`src/rtl/csr_uart_tx_pkg.sv`:
```
// Shared definitions for the CSR-mapped UART transmitter: CSR address,
// modify-code encodings, serializer state encoding and status word layout.
package csr_uart_tx_pkg;

  localparam logic [11:0] CSR_UART_ADDR = 12'hBC0;

  // CSR modify codes; 4..7 are reserved and ignored by this unit.
  typedef enum logic [2:0] {
    MOD_NONE  = 3'd0,
    MOD_WRITE = 3'd1,
    MOD_SET   = 3'd2,
    MOD_CLEAR = 3'd3
  } csr_modify_e;

  typedef enum logic [1:0] {
    ST_IDLE  = 2'd0,
    ST_START = 2'd1,
    ST_DATA  = 2'd2,
    ST_STOP  = 2'd3
  } uart_state_e;

  // Read-back word: {21'b0, overflow, busy, full, 8'b0}
  typedef struct packed {
    logic [20:0] rsvd;
    logic        overflow;
    logic        busy;
    logic        full;
    logic [7:0]  data;
  } uart_status_t;

endpackage

```
`src/rtl/csr_uart_tx_if.sv`:
```
// CSR access bus seen by the UART transmitter. The master drives the
// strobe/address/modify/data; the unit answers with a claim and read data.
interface csr_uart_tx_if;
  logic        read;
  logic [2:0]  modify;
  logic [31:0] wdata;
  logic [11:0] addr;
  logic [31:0] rdata;
  logic        valid;

  modport master (output read, modify, wdata, addr, input rdata, valid);
  modport slave  (input read, modify, wdata, addr, output rdata, valid);
endinterface

```
`src/rtl/sync_fifo.sv`:
```
// Small synchronous FIFO with first-word fall-through read data. A push
// against a full FIFO is still taken when a pop frees a slot in that cycle.
module sync_fifo #(
  parameter  int DEPTH = 4,
  parameter  int W     = 8,
  localparam int PW    = $clog2(DEPTH),
  localparam int CW    = PW + 1
) (
  input  logic          clk,
  input  logic          rst,
  input  logic          push,
  input  logic          pop,
  input  logic [W-1:0]  din,
  output logic [W-1:0]  dout,
  output logic          empty,
  output logic          full,
  output logic [CW-1:0] count
);

  logic [W-1:0]  r_mem [DEPTH];
  logic [PW-1:0] r_wr;
  logic [PW-1:0] r_rd;
  logic [CW-1:0] r_count;
  logic          w_push_ok;
  logic          w_pop_ok;

  assign empty     = (r_count == '0);
  assign full      = (r_count == CW'(DEPTH));
  assign count     = r_count;
  assign dout      = r_mem[r_rd];
  assign w_pop_ok  = pop && !empty;
  assign w_push_ok = push && (!full || w_pop_ok);

  // Storage write; contents need no reset since the pointers define validity.
  always_ff @(posedge clk) begin
    if (w_push_ok) r_mem[r_wr] <= din;
  end

  // Pointers wrap naturally (power-of-two depth); count tracks occupancy.
  always_ff @(posedge clk) begin
    if (rst) begin
      r_wr    <= '0;
      r_rd    <= '0;
      r_count <= '0;
    end else begin
      if (w_push_ok) r_wr <= r_wr + PW'(1);
      if (w_pop_ok)  r_rd <= r_rd + PW'(1);
      case ({w_push_ok, w_pop_ok})
        2'b10:   r_count <= r_count + CW'(1);
        2'b01:   r_count <= r_count - CW'(1);
        default: r_count <= r_count;
      endcase
    end
  end

endmodule

```
`src/rtl/csr_uart_tx.sv`:
```
// CSR-mapped UART transmitter: CSR writes queue bytes in a small FIFO, a
// serializer sends 8N1 frames back-to-back, and a status read reports
// overflow/busy/full.
module csr_uart_tx
  import csr_uart_tx_pkg::*;
#(
  parameter logic [11:0] BASE_ADDR = CSR_UART_ADDR,
  parameter int          DIVISOR   = 868,
  parameter int          DEPTH     = 4
) (
  input  logic          clk,
  input  logic          rst,
  csr_uart_tx_if.slave  bus,
  output logic          tx
);

  localparam int                CW     = $clog2(DIVISOR);
  localparam logic [CW-1:0]     RELOAD = CW'(DIVISOR - 1);
  localparam int                FCW    = $clog2(DEPTH) + 1;

  // CSR front end
  logic [11:0]  r_q_addr;
  logic         r_read;
  logic         r_ovf;
  logic         w_sel;
  logic         w_push;
  logic         w_ovf_set;
  uart_status_t w_status;

  // FIFO
  logic           w_pop;
  logic [7:0]     w_dout;
  logic           w_empty;
  logic           w_full;
  logic [FCW-1:0] w_count;

  // Serializer
  uart_state_e r_state, w_state_nxt;
  logic [CW-1:0] r_cnt, w_cnt_nxt;
  logic [2:0]    r_bit, w_bit_nxt;
  logic [7:0]    r_shift, w_shift_nxt;
  logic          r_tx, w_tx_nxt;

  logic w_unused;
  assign w_unused = ^{bus.wdata[31:8], w_full};

  assign w_sel     = (r_q_addr == BASE_ADDR);
  assign w_push    = w_sel && (bus.modify == MOD_WRITE);
  assign w_ovf_set = w_push && (w_count == FCW'(DEPTH)) && !w_pop;
  assign bus.valid = r_read && w_sel && !rst;
  assign tx        = r_tx;

  // Status word assembly; only driven onto the OR-bus when claimed.
  always_comb begin
    w_status          = '0;
    w_status.overflow = r_ovf;
    w_status.busy     = !w_empty || (r_state != ST_IDLE);
    w_status.full     = (w_count == FCW'(DEPTH));
    bus.rdata         = bus.valid ? w_status : '0;
  end

  // Address/read pipeline and sticky overflow (cleared once it has been read).
  always_ff @(posedge clk) begin
    if (rst) begin
      r_q_addr <= '0;
      r_read   <= 1'b0;
      r_ovf    <= 1'b0;
    end else begin
      r_q_addr <= bus.addr;
      r_read   <= bus.read;
      r_ovf    <= (r_ovf && !bus.valid) || w_ovf_set;
    end
  end

  sync_fifo #(.DEPTH(DEPTH), .W(8)) u_fifo (
    .clk   (clk),
    .rst   (rst),
    .push  (w_push),
    .pop   (w_pop),
    .din   (bus.wdata[7:0]),
    .dout  (w_dout),
    .empty (w_empty),
    .full  (w_full),
    .count (w_count)
  );

  // Serializer state register; tx is a flop so the line never glitches.
  always_ff @(posedge clk) begin
    if (rst) begin
      r_state <= ST_IDLE;
      r_cnt   <= '0;
      r_bit   <= '0;
      r_shift <= '0;
      r_tx    <= 1'b1;
    end else begin
      r_state <= w_state_nxt;
      r_cnt   <= w_cnt_nxt;
      r_bit   <= w_bit_nxt;
      r_shift <= w_shift_nxt;
      r_tx    <= w_tx_nxt;
    end
  end

  // Next-state: each bit holds DIVISOR cycles via the down-counter; the next
  // tx level is chosen together with the transition so it lands on time.
  always_comb begin
    w_state_nxt = r_state;
    w_cnt_nxt   = r_cnt;
    w_bit_nxt   = r_bit;
    w_shift_nxt = r_shift;
    w_tx_nxt    = r_tx;
    w_pop       = 1'b0;
    case (r_state)
      ST_IDLE: begin
        w_tx_nxt = 1'b1;
        if (!w_empty) begin
          w_pop       = 1'b1;
          w_shift_nxt = w_dout;
          w_cnt_nxt   = RELOAD;
          w_tx_nxt    = 1'b0;
          w_state_nxt = ST_START;
        end
      end
      ST_START: begin
        if (r_cnt == '0) begin
          w_state_nxt = ST_DATA;
          w_cnt_nxt   = RELOAD;
          w_bit_nxt   = '0;
          w_tx_nxt    = r_shift[0];
        end else begin
          w_cnt_nxt = r_cnt - CW'(1);
        end
      end
      ST_DATA: begin
        if (r_cnt == '0) begin
          w_cnt_nxt = RELOAD;
          if (r_bit == 3'd7) begin
            w_state_nxt = ST_STOP;
            w_tx_nxt    = 1'b1;
          end else begin
            w_bit_nxt   = r_bit + 3'd1;
            w_shift_nxt = r_shift >> 1;
            w_tx_nxt    = r_shift[1];
          end
        end else begin
          w_cnt_nxt = r_cnt - CW'(1);
        end
      end
      ST_STOP: begin
        if (r_cnt == '0) begin
          if (!w_empty) begin
            // Chain straight into the next start bit: no idle gap.
            w_pop       = 1'b1;
            w_shift_nxt = w_dout;
            w_cnt_nxt   = RELOAD;
            w_tx_nxt    = 1'b0;
            w_state_nxt = ST_START;
          end else begin
            w_tx_nxt    = 1'b1;
            w_state_nxt = ST_IDLE;
          end
        end else begin
          w_cnt_nxt = r_cnt - CW'(1);
        end
      end
      default: begin
        w_state_nxt = ST_IDLE;
        w_tx_nxt    = 1'b1;
      end
    endcase
  end

endmodule

```
`src/flat_wrapper.sv`:
```
// flat-port wrapper written by rule: the top's interface ports become plain ports
module csr_uart_tx_flat import csr_uart_tx_pkg::*;
#(
  parameter logic [11:0] BASE_ADDR = CSR_UART_ADDR,
  parameter int          DIVISOR   = 868,
  parameter int          DEPTH     = 4
)
  (clk, rst, tx, bus_read, bus_modify, bus_wdata, bus_addr, bus_rdata, bus_valid);
  csr_uart_tx_if bus_i ();
  input  logic clk;
  input  logic rst;
  output logic tx;
  input wire logic [$bits(bus_i.read)-1:0] bus_read;
  input wire logic [$bits(bus_i.modify)-1:0] bus_modify;
  input wire logic [$bits(bus_i.wdata)-1:0] bus_wdata;
  input wire logic [$bits(bus_i.addr)-1:0] bus_addr;
  output wire logic [$bits(bus_i.rdata)-1:0] bus_rdata;
  output wire logic [$bits(bus_i.valid)-1:0] bus_valid;
  assign bus_i.read = bus_read;
  assign bus_i.modify = bus_modify;
  assign bus_i.wdata = bus_wdata;
  assign bus_i.addr = bus_addr;
  assign bus_rdata = bus_i.rdata;
  assign bus_valid = bus_i.valid;
  csr_uart_tx #(.BASE_ADDR(BASE_ADDR), .DIVISOR(DIVISOR), .DEPTH(DEPTH)) u_core (.clk(clk), .rst(rst), .bus(bus_i), .tx(tx));
endmodule
```
`config.mk`:
```
export PLATFORM = asap7
export DESIGN_NAME = csr_uart_tx_flat
export DESIGN_NICKNAME = d
export VERILOG_FILES = /design/src/rtl/csr_uart_tx_pkg.sv /design/src/rtl/csr_uart_tx_if.sv /design/src/rtl/sync_fifo.sv /design/src/rtl/csr_uart_tx.sv /design/src/flat_wrapper.sv
export SDC_FILE = /design/constraint.sdc
export NUM_CORES = 1
export LEC_CHECK = 0
export BUFFER_PORTS_ARGS = -buffer_cell BUFx2_ASAP7_75t_R
export CAP_MARGIN = 5
export CORE_MARGIN = 3
export CORE_UTILIZATION = 51
export CORNER = WC
export DETAILED_ROUTE_END_ITERATION = 10
export PLACE_DENSITY = 0.78
export SLEW_MARGIN = 20
export SYNTH_ARGS = -nofsm -noshare
export SYNTH_HDL_FRONTEND = slang
export SYNTH_HIERARCHICAL = 1
export SYNTH_MINIMUM_KEEP_SIZE = 0
export SYNTH_SLANG_ARGS = --single-unit
```
`constraint.sdc`:
```
# times in ps, capacitances in fF
create_clock -name clk -period 483 [get_ports clk]
set_input_delay 48.3 -clock clk [delete_from_list [all_inputs] [get_ports clk]]
set_output_delay 48.3 -clock clk [all_outputs]
set_load 2 [all_outputs]
```
# [Word level (Yosys, flattened, before mapping)]
# Memories as Yosys holds them, arrays and structs flattened. A register that Yosys moved wholly into a read port is not among the register bits.
# Cells that the tools add are included.
[word_totals] regBits=45 mem_bits_rw=32 output_inout_bits=34 memories=1
[memory_table] memory="u_core.u_fifo.r_mem" words=4 width=8 read_ports=1 rd_clocked_by_memory_dff=1 write_ports=1 line_no="sync_fifo.sv:20" source="logic [W-1:0] r_mem [DEPTH];"
[classes] add_sub_neg=6 eq_ne=15 n_mux=35 reduce_logical=28
[ops] operator="two-way mux 8 bit" count=4
[ops] operator="two-way mux 10 bit" count=3
[ops] operator="case mux 10 bit (3 select lines)" count=1
[ops] operator="case mux 8 bit (3 select lines)" count=1
[ops] operator="two-way mux 2 bit" count=7
[ops] operator="== test 12 bit (second input constant)" count=1
[ops] operator="case mux 3 bit (2 select lines)" count=2
[ops] operator="two-way mux 11 bit" count=1
[ops] operator="logical NOT 10 bit" count=1
[ops] operator="two-way mux 1 bit" count=10
[ops] operator="subtractor 10 x 1 -> 10 bit (second input constant)" count=1
[ops] operator="two-way mux 3 bit" count=3
[ops] operator="logical AND 1 bit" count=8
[ops] operator="inequality test 2 x 1 -> 1 bit (second input constant)" count=4
[ops] operator="case mux 2 bit (4 select lines)" count=1
[ops] operator="AND reduction 4 bit" count=2
[ops] operator="adder 3 x 1 -> 3 bit (second input constant)" count=2
[ops] operator="== test 2 bit (second input constant)" count=3
[ops] operator="== test 3 bit (second input constant)" count=2
[ops] operator="nonzero test 2 bit" count=3
[ops] operator="logical NOT 1 bit" count=5
[ops] operator="AND reduction 5 bit" count=1
[ops] operator="adder 2 x 1 -> 2 bit (second input constant)" count=2
[ops] operator="== test 2 x 1 -> 1 bit (second input constant)" count=2
[ops] operator="other kinds (11)" count=14

# [Longest topological paths before layout]
# Gate-level depths: netlist (run 1).
[logic_depth] ltp_word=9 depth_mapped=11 ltp_nobuf=8

# [By module]
# Netlist (run 1), hierarchy kept.
[by_module_without_submodules] mod="csr_uart_tx" n_inst=1 cells_each=264 area_each_um2=31.420 seq_area_each_um2=11.081
[by_module_without_submodules] mod="sync_fifo" n_inst=1 cells_each=237 area_each_um2=29.320 seq_area_each_um2=11.956

# [Worst setup path before layout (run 1)]
# Ideal clock, no wire load.
[synth_path] kind="register to register" start="register u_core.r_cnt[0]" end="memory u_core.u_fifo.r_mem[3][0]" setup_time_ps=28.6 arrival_time_ps=517.5 required_time_ps=454.4 setup_slack_ps=-63.1 stages_incl_launch_ff=11 cell_sequence="DFFHQNx1 -> AND5x2 -> AO32x1 -> BUFx3 -> NAND2x1 -> INVx1 -> INVx1 -> AND4x1 -> BUFx3 -> NOR2x1 -> OA21x2"
[synth_via] elab_chain_cells=8
[synth_lines] element="start, declared" line_no="csr_uart_tx.sv:39" source="logic [CW-1:0] r_cnt, w_cnt_nxt;"
[synth_lines] element="start signal, assigned" line_no="csr_uart_tx.sv:97" source="r_cnt <= w_cnt_nxt;"
[synth_lines] element="logical NOT 10 bit" line_no="csr_uart_tx.sv:150" source="if (r_cnt == '0) begin"
[synth_lines] element="two-way mux 1 bit" line_no="csr_uart_tx.sv:150"
[synth_lines] element="case mux 1 bit (2 select lines)" line_no="csr_uart_tx.sv:113" source="case (r_state)"
[synth_lines] element="named net u_core.w_pop" line_no="csr_uart_tx.sv:31" source="logic w_pop;"
[synth_lines] element="logical AND 1 bit" line_no="sync_fifo.sv:31" source="assign w_pop_ok = pop && !empty;"
[synth_lines] element="logical OR 1 bit" line_no="sync_fifo.sv:32" source="assign w_push_ok = push && (!full || w_pop_ok);"
[synth_lines] element="logical AND 1 bit" line_no="sync_fifo.sv:32"
[synth_lines] element="two-way mux 1 bit" line_no="sync_fifo.sv:36" source="if (w_push_ok) r_mem[r_wr] <= din;"
[synth_lines] element="two-way mux 1 bit (implied by the code)" line_no="sync_fifo.sv:36"
[synth_lines] element="end, declared" line_no="sync_fifo.sv:20"
# The timed path passes the listed nets, and every way through them passes these cells.

# [Final worst setup path (run 1)]
[layout_path] start="register u_core.r_q_addr[0]" end="output bus_rdata[8]"
[layout_via] elab_chain_cells=4
[layout_lines] element="start, declared" line_no="csr_uart_tx.sv:22" source="logic [11:0] r_q_addr;"
[layout_lines] element="start signal, assigned" line_no="csr_uart_tx.sv:69" source="r_q_addr <= bus.addr;"
[layout_lines] element="== test 12 bit" line_no="csr_uart_tx.sv:47" source="assign w_sel = (r_q_addr == BASE_ADDR);"
[layout_lines] element="logical AND 1 bit (2 in series)" line_no="csr_uart_tx.sv:50" source="assign bus.valid = r_read && w_sel && !rst;"
[layout_lines] element="two-way mux 11 bit" line_no="csr_uart_tx.sv:59" source="bus.rdata = bus.valid ? w_status : '0;"
[layout_lines] element="end, declared" line_no="flat_wrapper.sv:17" source="output wire logic [$bits(bus_i.rdata)-1:0] bus_rdata;"
# No other way between the ends.

==> flow_metrics.env, run 1 <==
export IMPL_outcome="complete, but fails checks"
export IMPL_failed_checks="setup timing"
export IMPL_clockBufferDepth=2
export IMPL_r2r_slack_ps=12
export IMPL_period_share_pct=102
export IMPL_cts_buffers=9
export IMPL_max_stage_delay_ps=90
export IMPL_n_antenna_cell=0
export IMPL_drtIter0Drc=73
export IMPL_postLayoutCoreUtil_pct=59.1
export IMPL_die_w_um=16.9
export IMPL_core_area_um2=114
export IMPL_gp_congestion=0.516
export IMPL_ys_warn_count=34
export IMPL_max_cap_violations=0
export IMPL_cts_tree="built"
export IMPL_drive_gt1_share_pct=38.4
export IMPL_vias=4180
export IMPL_crit_arrival_ps=444
export IMPL_portBuffers=30
export IMPL_die_area_um2=286
export IMPL_ios=84
export IMPL_slew_limit_headroom_pct=40.8
export IMPL_setup_viol=1
export IMPL_crit_fanout=4
export IMPL_worstPathRequired_ps=435
export IMPL_power_w=0.000263
export IMPL_powerDensity_nw_per_um2=3890
export IMPL_grt_max_degree=33
export IMPL_cts_root_buf="BUFx4"
export IMPL_insertion_delay_ps=92
export IMPL_avgSynthCellArea_um2=0.121
export IMPL_ant_nets=0
export IMPL_p_leak_nw=968
export IMPL_overflow=0
export IMPL_htree_levels=3
export IMPL_ir_drop_uv=1840
export IMPL_min_path_type="input port to flip-flop"
export IMPL_min_period_ps=492
export IMPL_dp_slack_ps=-0.0142
export IMPL_wl_per_cell_um=1.77
export IMPL_critPathLaunchType="flip-flop"
export IMPL_clkTransAtPathRegs_ps=35
export IMPL_grt_pass1_vias=3986
export IMPL_cp_num_buf_inv=3
export IMPL_end_kind="output port"
export IMPL_area_growth_pct=11.4
export IMPL_crit_family="simple AND/OR/NAND/NOR gates"
export IMPL_globalRouteTotalUtil_pct=4.82
export IMPL_fmax_mhz=2030
export IMPL_slowest_stage="OR5x1"
export IMPL_postSynthCellCount=500
export IMPL_setup_slack_ps=-8.99
export IMPL_tightestPinTransition_ps=189
export IMPL_dp_hpwl_um=872
export IMPL_grt_pass1_wl_um=1810
export IMPL_path_class="flip-flop to output port"
export IMPL_final_cells=645
export IMPL_die_h_um=16.9
export IMPL_start_util_pct=53.1
export IMPL_route_detailed_drc=0
export IMPL_routed_wirelength_um=1140
export IMPL_via_per_inst=6.48
export IMPL_dp_cells=599
export IMPL_row_count=39
export IMPL_rsz0062_at_grt="yes"
export IMPL_syn_area_um2=60.7
export IMPL_drt_pass1_iterations=4
export IMPL_fin_skew_ps=6.12
export IMPL_cts_sinks=79
export IMPL_path_cells="INVx1 > OR4x1 > OR5x1 > OR4x1 > INVx1 > BUFx3"
export IMPL_finalSetupTns_ps=-8.99
export IMPL_hold_violations=0
export IMPL_slew_violations=0
export IMPL_nets=613
power by group:
part | internal [W] | leakage, nW | switching [W]
combinational | 0.00000600 | 729 | 0.00000716
sequential | 0.000152 | 210 | 0.000000682
clock | 0.0000456 | 28.3 | 0.0000502
total | 0.000204 | 968 | 0.0000580
layer usage:
metal  wire (µm)  up-vias  share of wire [%]  track usage (%)
M6             0        0                  0                0
M4           136       57                 12             2.12
M3           549      219                 48             9.57
M7             0        -                  0                0
M1             -     1731                  -                -
M2           381     2173                 33             9.27
M5            74        0                6.5             2.59
worst reg2reg max path, stage delays in order, from the launching register on:
cell	delay (ps)
DFFHQNx1	92
AND5x2	53
AO32x1	56
NAND2x2	28
INVx2	16
OR4x2	87
BUFx3	59
AND3x1	39
AO21x2	38
stage by stage:
step / hold slack [ps] / cell area (µm²)
after global routing: 1.52 / 67.6
after floorplan: 39.6 / 62.1
after global placement: 83.6 / 63.4
after detailed placement: 83.8 / 63.4
after CTS: 0.166 / 66.8
final: 7.62 / 67.6
sequential cells by signal, indices dropped and copies added (netlist names), named ones only:
signal               flops
u_core/r_q_addr         12
u_core/r_cnt            10
u_core/u_fifo/r_mem     32
u_core/r_shift           8
u_core/u_fifo/count      3
u_core/r_state           2
u_core/u_fifo/r_wr       2
u_core/r_bit             3
u_core/r_read            1
u_core/u_fifo/r_rd       2
u_core/r_ovf             1
u_core/tx                1
what timing repair did:
item,CTS,global route
hold endpoints to repair,21,1
setup buffers,2,6
hold buffers,21,2
endpoints found under the setup margin,21,19
pin swaps,3,1
gates resized for setup,3,4
placed cells by master (no fill, tap or decap), drive strengths merged, types with 6 or more instances in the layout:
cell,instances
BUF,102
AOI21,19
TIELO,29
DFFHQN,79
NAND2,30
OA21,19
AND2,28
OR4,6
OR2,6
AO21,62
NOR2,19
OA211,19
OR3,18
INV,65
AND4,10
AND3,33
layout make-up:
cell class,count,area [µm²]
fill,554,46.7
tap,78,2.27
clock buffer,13,1.52
timing repair buffer,89,6.84
multi-input combinational,292,29.6
inverter,63,2.87
clock inverter,2,0.146
sequential,79,23.1
tie,29,1.27
final timing paths:
kind / to / from / cells past startpoint
max: bus_rdata[8] / u_core/r_q_addr[0] / 6
min: u_core/r_q_addr[2] / bus_addr[2] / 3
max reg2reg: u_core/u_fifo/r_mem[0][5] / u_core/r_cnt[4] / 8
min reg2reg: flip-flop / u_core/u_fifo/r_rd[0] / 2
Note: power is estimated with default switching activity, not from simulation.
==> run 2, diff against run 1 <==
Settings changed: GPL_TIMING_DRIVEN from default to 0.
==> flow_metrics.env, run 2 (same netlist as run 1, synthesis figures left out) <==
export IMPL_p_comb_share_pct=6.0
export IMPL_die_area_um2=286
export IMPL_via_per_inst=6.34
export IMPL_internal_power_w=0.000252
export IMPL_portBuffers=30
export IMPL_dp_hpwl_um=925
export IMPL_fmax_mhz=2010
export IMPL_die_h_um=16.9
export IMPL_vias=4567
export IMPL_route_detailed_drc=0
export IMPL_p_seq_share_pct=48.0
export IMPL_power_w=0.000319
export IMPL_n_antenna_cell=0
export IMPL_grt_max_degree=15
export IMPL_hold_violations=0
export IMPL_dp_cells=636
export IMPL_crit_arrival_ps=449
export IMPL_cts_root_buf="BUFx4"
export IMPL_slew_limit_headroom_pct=73.4
export IMPL_wl_per_cell_um=1.79
export IMPL_regMostFlops="u_core/u_fifo/r_mem"
export IMPL_overflow=0
export IMPL_ir_drop_uv=3130
export IMPL_clockBufferDepth=2
export IMPL_failed_checks="setup timing"
export IMPL_power_frac_clock_pct=46.0
export IMPL_gp_congestion=0.526
export IMPL_rsz0062_at_grt="yes"
export IMPL_core_area_um2=114
export IMPL_grt_pass1_wl_um=1990
export IMPL_p_leak_nw=1170
export IMPL_r2r_slack_ps=-6
export IMPL_powerDensity_nw_per_um2=4240
export IMPL_max_cap_violations=0
export IMPL_slew_violations=0
export IMPL_clkTransAtPathRegs_ps=41
export IMPL_largest_reg_flops=32
export IMPL_crit_fanout=4
export IMPL_worstPathRequired_ps=435
export IMPL_setup_slack_ps=-14.4
export IMPL_cts_buffers=9
export IMPL_drive_gt1_share_pct=45.5
export IMPL_insertion_delay_ps=95
export IMPL_path_class="flip-flop to output port"
export IMPL_fin_area_um2=75.3
export IMPL_outcome="complete, but fails checks"
export IMPL_htree_levels=3
export IMPL_period_share_pct=103
export IMPL_routed_wirelength_um=1290
export IMPL_min_period_ps=497
export IMPL_p_sw_share_pct=20.6
export IMPL_globalRouteTotalUtil_pct=5.38
export IMPL_grt_pass1_vias=4179
export IMPL_cts_sinks=79
export IMPL_min_path_type="input port to flip-flop"
export IMPL_layout_commonest_cell="BUFx2"
export IMPL_end_kind="output port"
export IMPL_critPathLaunchType="flip-flop"
export IMPL_fin_skew_ps=7.13
export IMPL_ant_nets=0
export IMPL_die_w_um=16.9
export IMPL_fillCellCount=576
export IMPL_drtIter0Drc=95
export IMPL_final_cell_mix="BUFx2, DFFHQNx1, INVx1"
export IMPL_area_growth_pct=24.2
export IMPL_start_util_pct=53.1
export IMPL_cts_tree="built"
export IMPL_ios=84
export IMPL_drt_pass1_iterations=4
export IMPL_p_sw_w=0.0000657
export IMPL_final_cells=720
export IMPL_setup_viol=10
export IMPL_reg_top3="u_core/u_fifo/r_mem x32, u_core/r_q_addr x12, u_core/r_cnt x10"
export IMPL_dpl_cell_area_um2=66.5
export IMPL_tightestPinTransition_ps=85.2
export IMPL_nets=687
export IMPL_row_count=39
==> run 2: cell types whose count changed in the layout (fill, tap and decap cells not counted), moves of 2 or more <==
cell	change
NAND2x2	+2
BUFx3	+5
BUFx24	+3
BUFx6f	+8
BUFx2	+59
==> run 2: per-layer routing <==
metal  wire length [µm]  up-vias  global-route usage (%)
M1                    -     1881                       -
M3                  598      263                    10.0
M4                  144       59                    2.41
M5                   85        2                    2.77
M7                    0        -                       0
M6                    0        0                       0
M2                  463     2362                    11.2
==> run 2: area by class of cell <==
type / instances / area (µm²) / area share, %
Tap cell: 78 / 2.27 / 3.02
Clock buffer: 14 / 2.64 / 3.50
Buffer: 64 / 5.47 / 7.26
Multi-Input combinational cell: 293 / 29.9 / 39.8
Clock inverter: 2 / 0.394 / 0.523
Inverter: 63 / 2.93 / 3.89
Timing Repair Buffer: 98 / 7.35 / 9.76
Sequential cell: 79 / 23.0 / 30.6
Tie cell: 29 / 1.27 / 1.68
==> run 2: through the flow <==
stage	setup slack [ps]	setup TNS, ps	hold WS (ps)	utilization, %
2_1_floorplan	-25.0	-555	39.6	-
3_3_place_gp	-57.3	-1690	75.6	58.2
3_5_place_dp	-63.2	-1929	76.2	58.2
4_1_cts	-18.7	-24.9	0.131	64.8
5_1_grt	-32.0	-281	10.4	65.9
6_report	-14.4	-59.9	16.6	65.9
==> run 2: path summary, 6_finish.rpt <==
path / startpoint / end / depth (start not counted)
worst min-delay path: bus_wdata[7] / u_core/u_fifo/r_mem[2][7] / 3
worst min register to register: u_core/u_fifo/r_rd[0] / flip-flop / 2
worst max-delay path: u_core/r_q_addr[5] / bus_rdata[8] / 6
worst max register to register: u_core/r_cnt[3] / u_core/u_fifo/r_mem[0][4] / 8
==> run 2: repair_timing <==
action                                  in CTS  in global routing
cloned                                       2                  2
endpoints found under the hold margin       23                  6
hold buffers                                30                  6
gates resized for setup                     12                 11
endpoints found under the setup margin      40                 32
setup buffers                               23                  6
pin swaps                                    9                 10
==> run 2: worst max-delay path: stages (launching register included) <==
cell and delay, ps:
DFFHQNx1 86, INVx1 16, OR4x1 59, OR5x1 90, OR4x1 58, INVx1 15, BUFx3 29
==> run 2: power groups by stage <==
stage	Combinational [W]	Clock (W)	Sequential [W]
after floorplan	0.0000101	0	0.000159
after global routing	0.0000206	0.000153	0.000153
after detailed placement	0.0000145	0	0.000159
final	0.0000193	0.000147	0.000153
after global placement	0.0000144	0	0.000159
after CTS	0.0000179	0.000148	0.000153
==> run 3, diff against run 2 <==
Settings changed: CELL_PAD_IN_SITES_DETAIL_PLACEMENT from default to 1, CELL_PAD_IN_SITES_GLOBAL_PLACEMENT from default to 1, CORE_UTILIZATION 51 to 40, PLACE_DENSITY 0.78 to default, PLACE_DENSITY_LB_ADDON from default to 0.1.
==> flow_metrics.env, run 3 (same netlist as run 1, synthesis figures left out) <==
export IMPL_internal_power_w=0.000233
export IMPL_drt_pass1_iterations=2
export IMPL_vias=4420
export IMPL_min_period_ps=488
export IMPL_insertion_delay_ps=94
export IMPL_critPathLaunchType="flip-flop"
export IMPL_die_h_um=18.3
export IMPL_fmax_mhz=2050
export IMPL_via_per_inst=6.18
export IMPL_clkTransAtPathRegs_ps=39
export IMPL_die_w_um=18.3
export IMPL_n_antenna_cell=0
export IMPL_gp_congestion=0.521
export IMPL_cts_buffers=9
export IMPL_drive_gt1_share_pct=44.0
export IMPL_outcome="complete, but fails checks"
export IMPL_end_kind="output port"
export IMPL_ir_drop_uv=1330
export IMPL_layout_commonest_cell="BUFx2"
export IMPL_cts_root_buf="BUFx4"
export IMPL_wl_per_cell_um=1.95
export IMPL_drtIter0Drc=69
export IMPL_globalRouteTotalUtil_pct=5.03
export IMPL_postLayoutCoreUtil_pct=50.5
export IMPL_portBuffers=30
export IMPL_final_cell_mix="BUFx2, DFFHQNx1, INVx1"
export IMPL_reg_top3="u_core/u_fifo/r_mem x32, u_core/r_q_addr x12, u_core/r_cnt x10"
export IMPL_failed_checks="setup timing"
export IMPL_r2r_slack_ps=4
export IMPL_period_share_pct=101
export IMPL_routed_wirelength_um=1390
export IMPL_p_sw_share_pct=20.9
export IMPL_top_usage_layer="M2"
export IMPL_ant_nets=0
export IMPL_power_w=0.000295
export IMPL_wl_m4_um=118
export IMPL_worstPathRequired_ps=435
export IMPL_slew_violations=0
export IMPL_wl_m2_um=573
export IMPL_hold_violations=0
export IMPL_cts_sinks=79
export IMPL_grt_max_degree=13
export IMPL_p_sw_w=0.0000618
export IMPL_dpl_cell_area_um2=66.8
export IMPL_path_class="flip-flop to output port"
export IMPL_p_seq_share_pct=51.9
export IMPL_grt_pass1_vias=4400
export IMPL_fin_skew_ps=7.03
export IMPL_wl_m3_um=644
export IMPL_power_frac_clock_pct=42.0
export IMPL_ios=84
export IMPL_overflow=0
export IMPL_regMostFlops="u_core/u_fifo/r_mem"
export IMPL_m3_usage_pct=9.65
export IMPL_start_util_pct=41.7
export IMPL_powerDensity_nw_per_um2=4020
export IMPL_largest_reg_flops=32
export IMPL_rsz0062_at_grt="yes"
export IMPL_route_detailed_drc=0
export IMPL_p_comb_share_pct=6.2
export IMPL_crit_arrival_ps=439
export IMPL_crit_fanout=3
export IMPL_tightestPinTransition_ps=93.4
export IMPL_area_growth_pct=21.1
export IMPL_min_path_type="input port to flip-flop"
export IMPL_die_area_um2=335
export IMPL_hold_slack_ps=8.77
export IMPL_m2_usage_pct=10.8
export IMPL_row_count=44
export IMPL_cts_tree="built"
export IMPL_p_leak_nw=1130
export IMPL_setup_viol=1
export IMPL_htree_levels=3
export IMPL_setup_slack_ps=-4.63
export IMPL_slew_limit_headroom_pct=70.8
export IMPL_fin_area_um2=73.5
export IMPL_grt_pass1_wl_um=2210
export IMPL_dp_hpwl_um=1030
export IMPL_nets=674
export IMPL_core_area_um2=146
export IMPL_use_m4_pct=2.13
export IMPL_max_cap_violations=0
export IMPL_clockBufferDepth=2
-- run 3: cell type report --
type | instances | area (µm²)
Clock buffer | 14 | 2.23
Tap cell | 88 | 2.57
Timing Repair Buffer | 85 | 6.31
Tie cell | 29 | 1.27
Buffer | 64 | 5.38
Fill cell | 1065 | 72.2
Inverter | 63 | 2.90
Multi-Input combinational cell | 293 | 29.8
Sequential cell | 79 | 23.0
-- run 3: power groups by stage --
stage	sequential (W)	combinational [W]	clock (W)
global placement	0.000159	0.0000144	0
finish	0.000153	0.0000182	0.000124
detailed placement	0.000159	0.0000145	0
global route	0.000153	0.0000195	0.000130
floorplan	0.000159	0.0000101	0
CTS	0.000153	0.0000171	0.000125
-- run 3: per-layer routing --
metal	share of wire [%]	vias up
M6	0	0
M5	4.2	0
M4	8.5	50
M2	41	2352
M3	46	165
M1	-	1853
M7	0	-
-- run 3: final timing paths --
kind | startpoint | to | cells past startpoint
setup / recovery | u_core/r_q_addr[10] | bus_rdata[8] | 6
hold / removal | bus_addr[11] | u_core/r_q_addr[11] | 3
setup reg to reg | u_core/r_cnt[3] | u_core/u_fifo/r_mem[0][6] | 8
hold reg to reg | u_core/u_fifo/r_mem[3][6] | u_core/u_fifo/r_mem[3][6] | 2
-- run 3: metrics by stage --
stage / cells / setup WS [ps] / TNS [ps]
6_report: 715 / -4.63 / -4.63
5_1_grt: 715 / -27.7 / -115
4_1_cts: 708 / -13.1 / -48.7
3_5_place_dp: 646 / -75.4 / -2231
3_3_place_gp: 646 / -68.3 / -1962
2_1_floorplan: 528 / -25.0 / -555
-- run 3: critical path, stage by stage, from the launching register on --
cell and delay [ps]:
DFFHQNx1 89, INVx1 16, OR4x1 58, OR5x1 82, OR4x1 57, INVx1 15, BUFx3 28
-- run 3: timing repair --
item,in CTS,in global routing
pin swaps,9,3
endpoints found under the hold margin,23,5
gates cloned,2,0
setup buffers,23,3
endpoints found under the setup margin,41,37
hold buffers,23,5
resized for setup,7,7
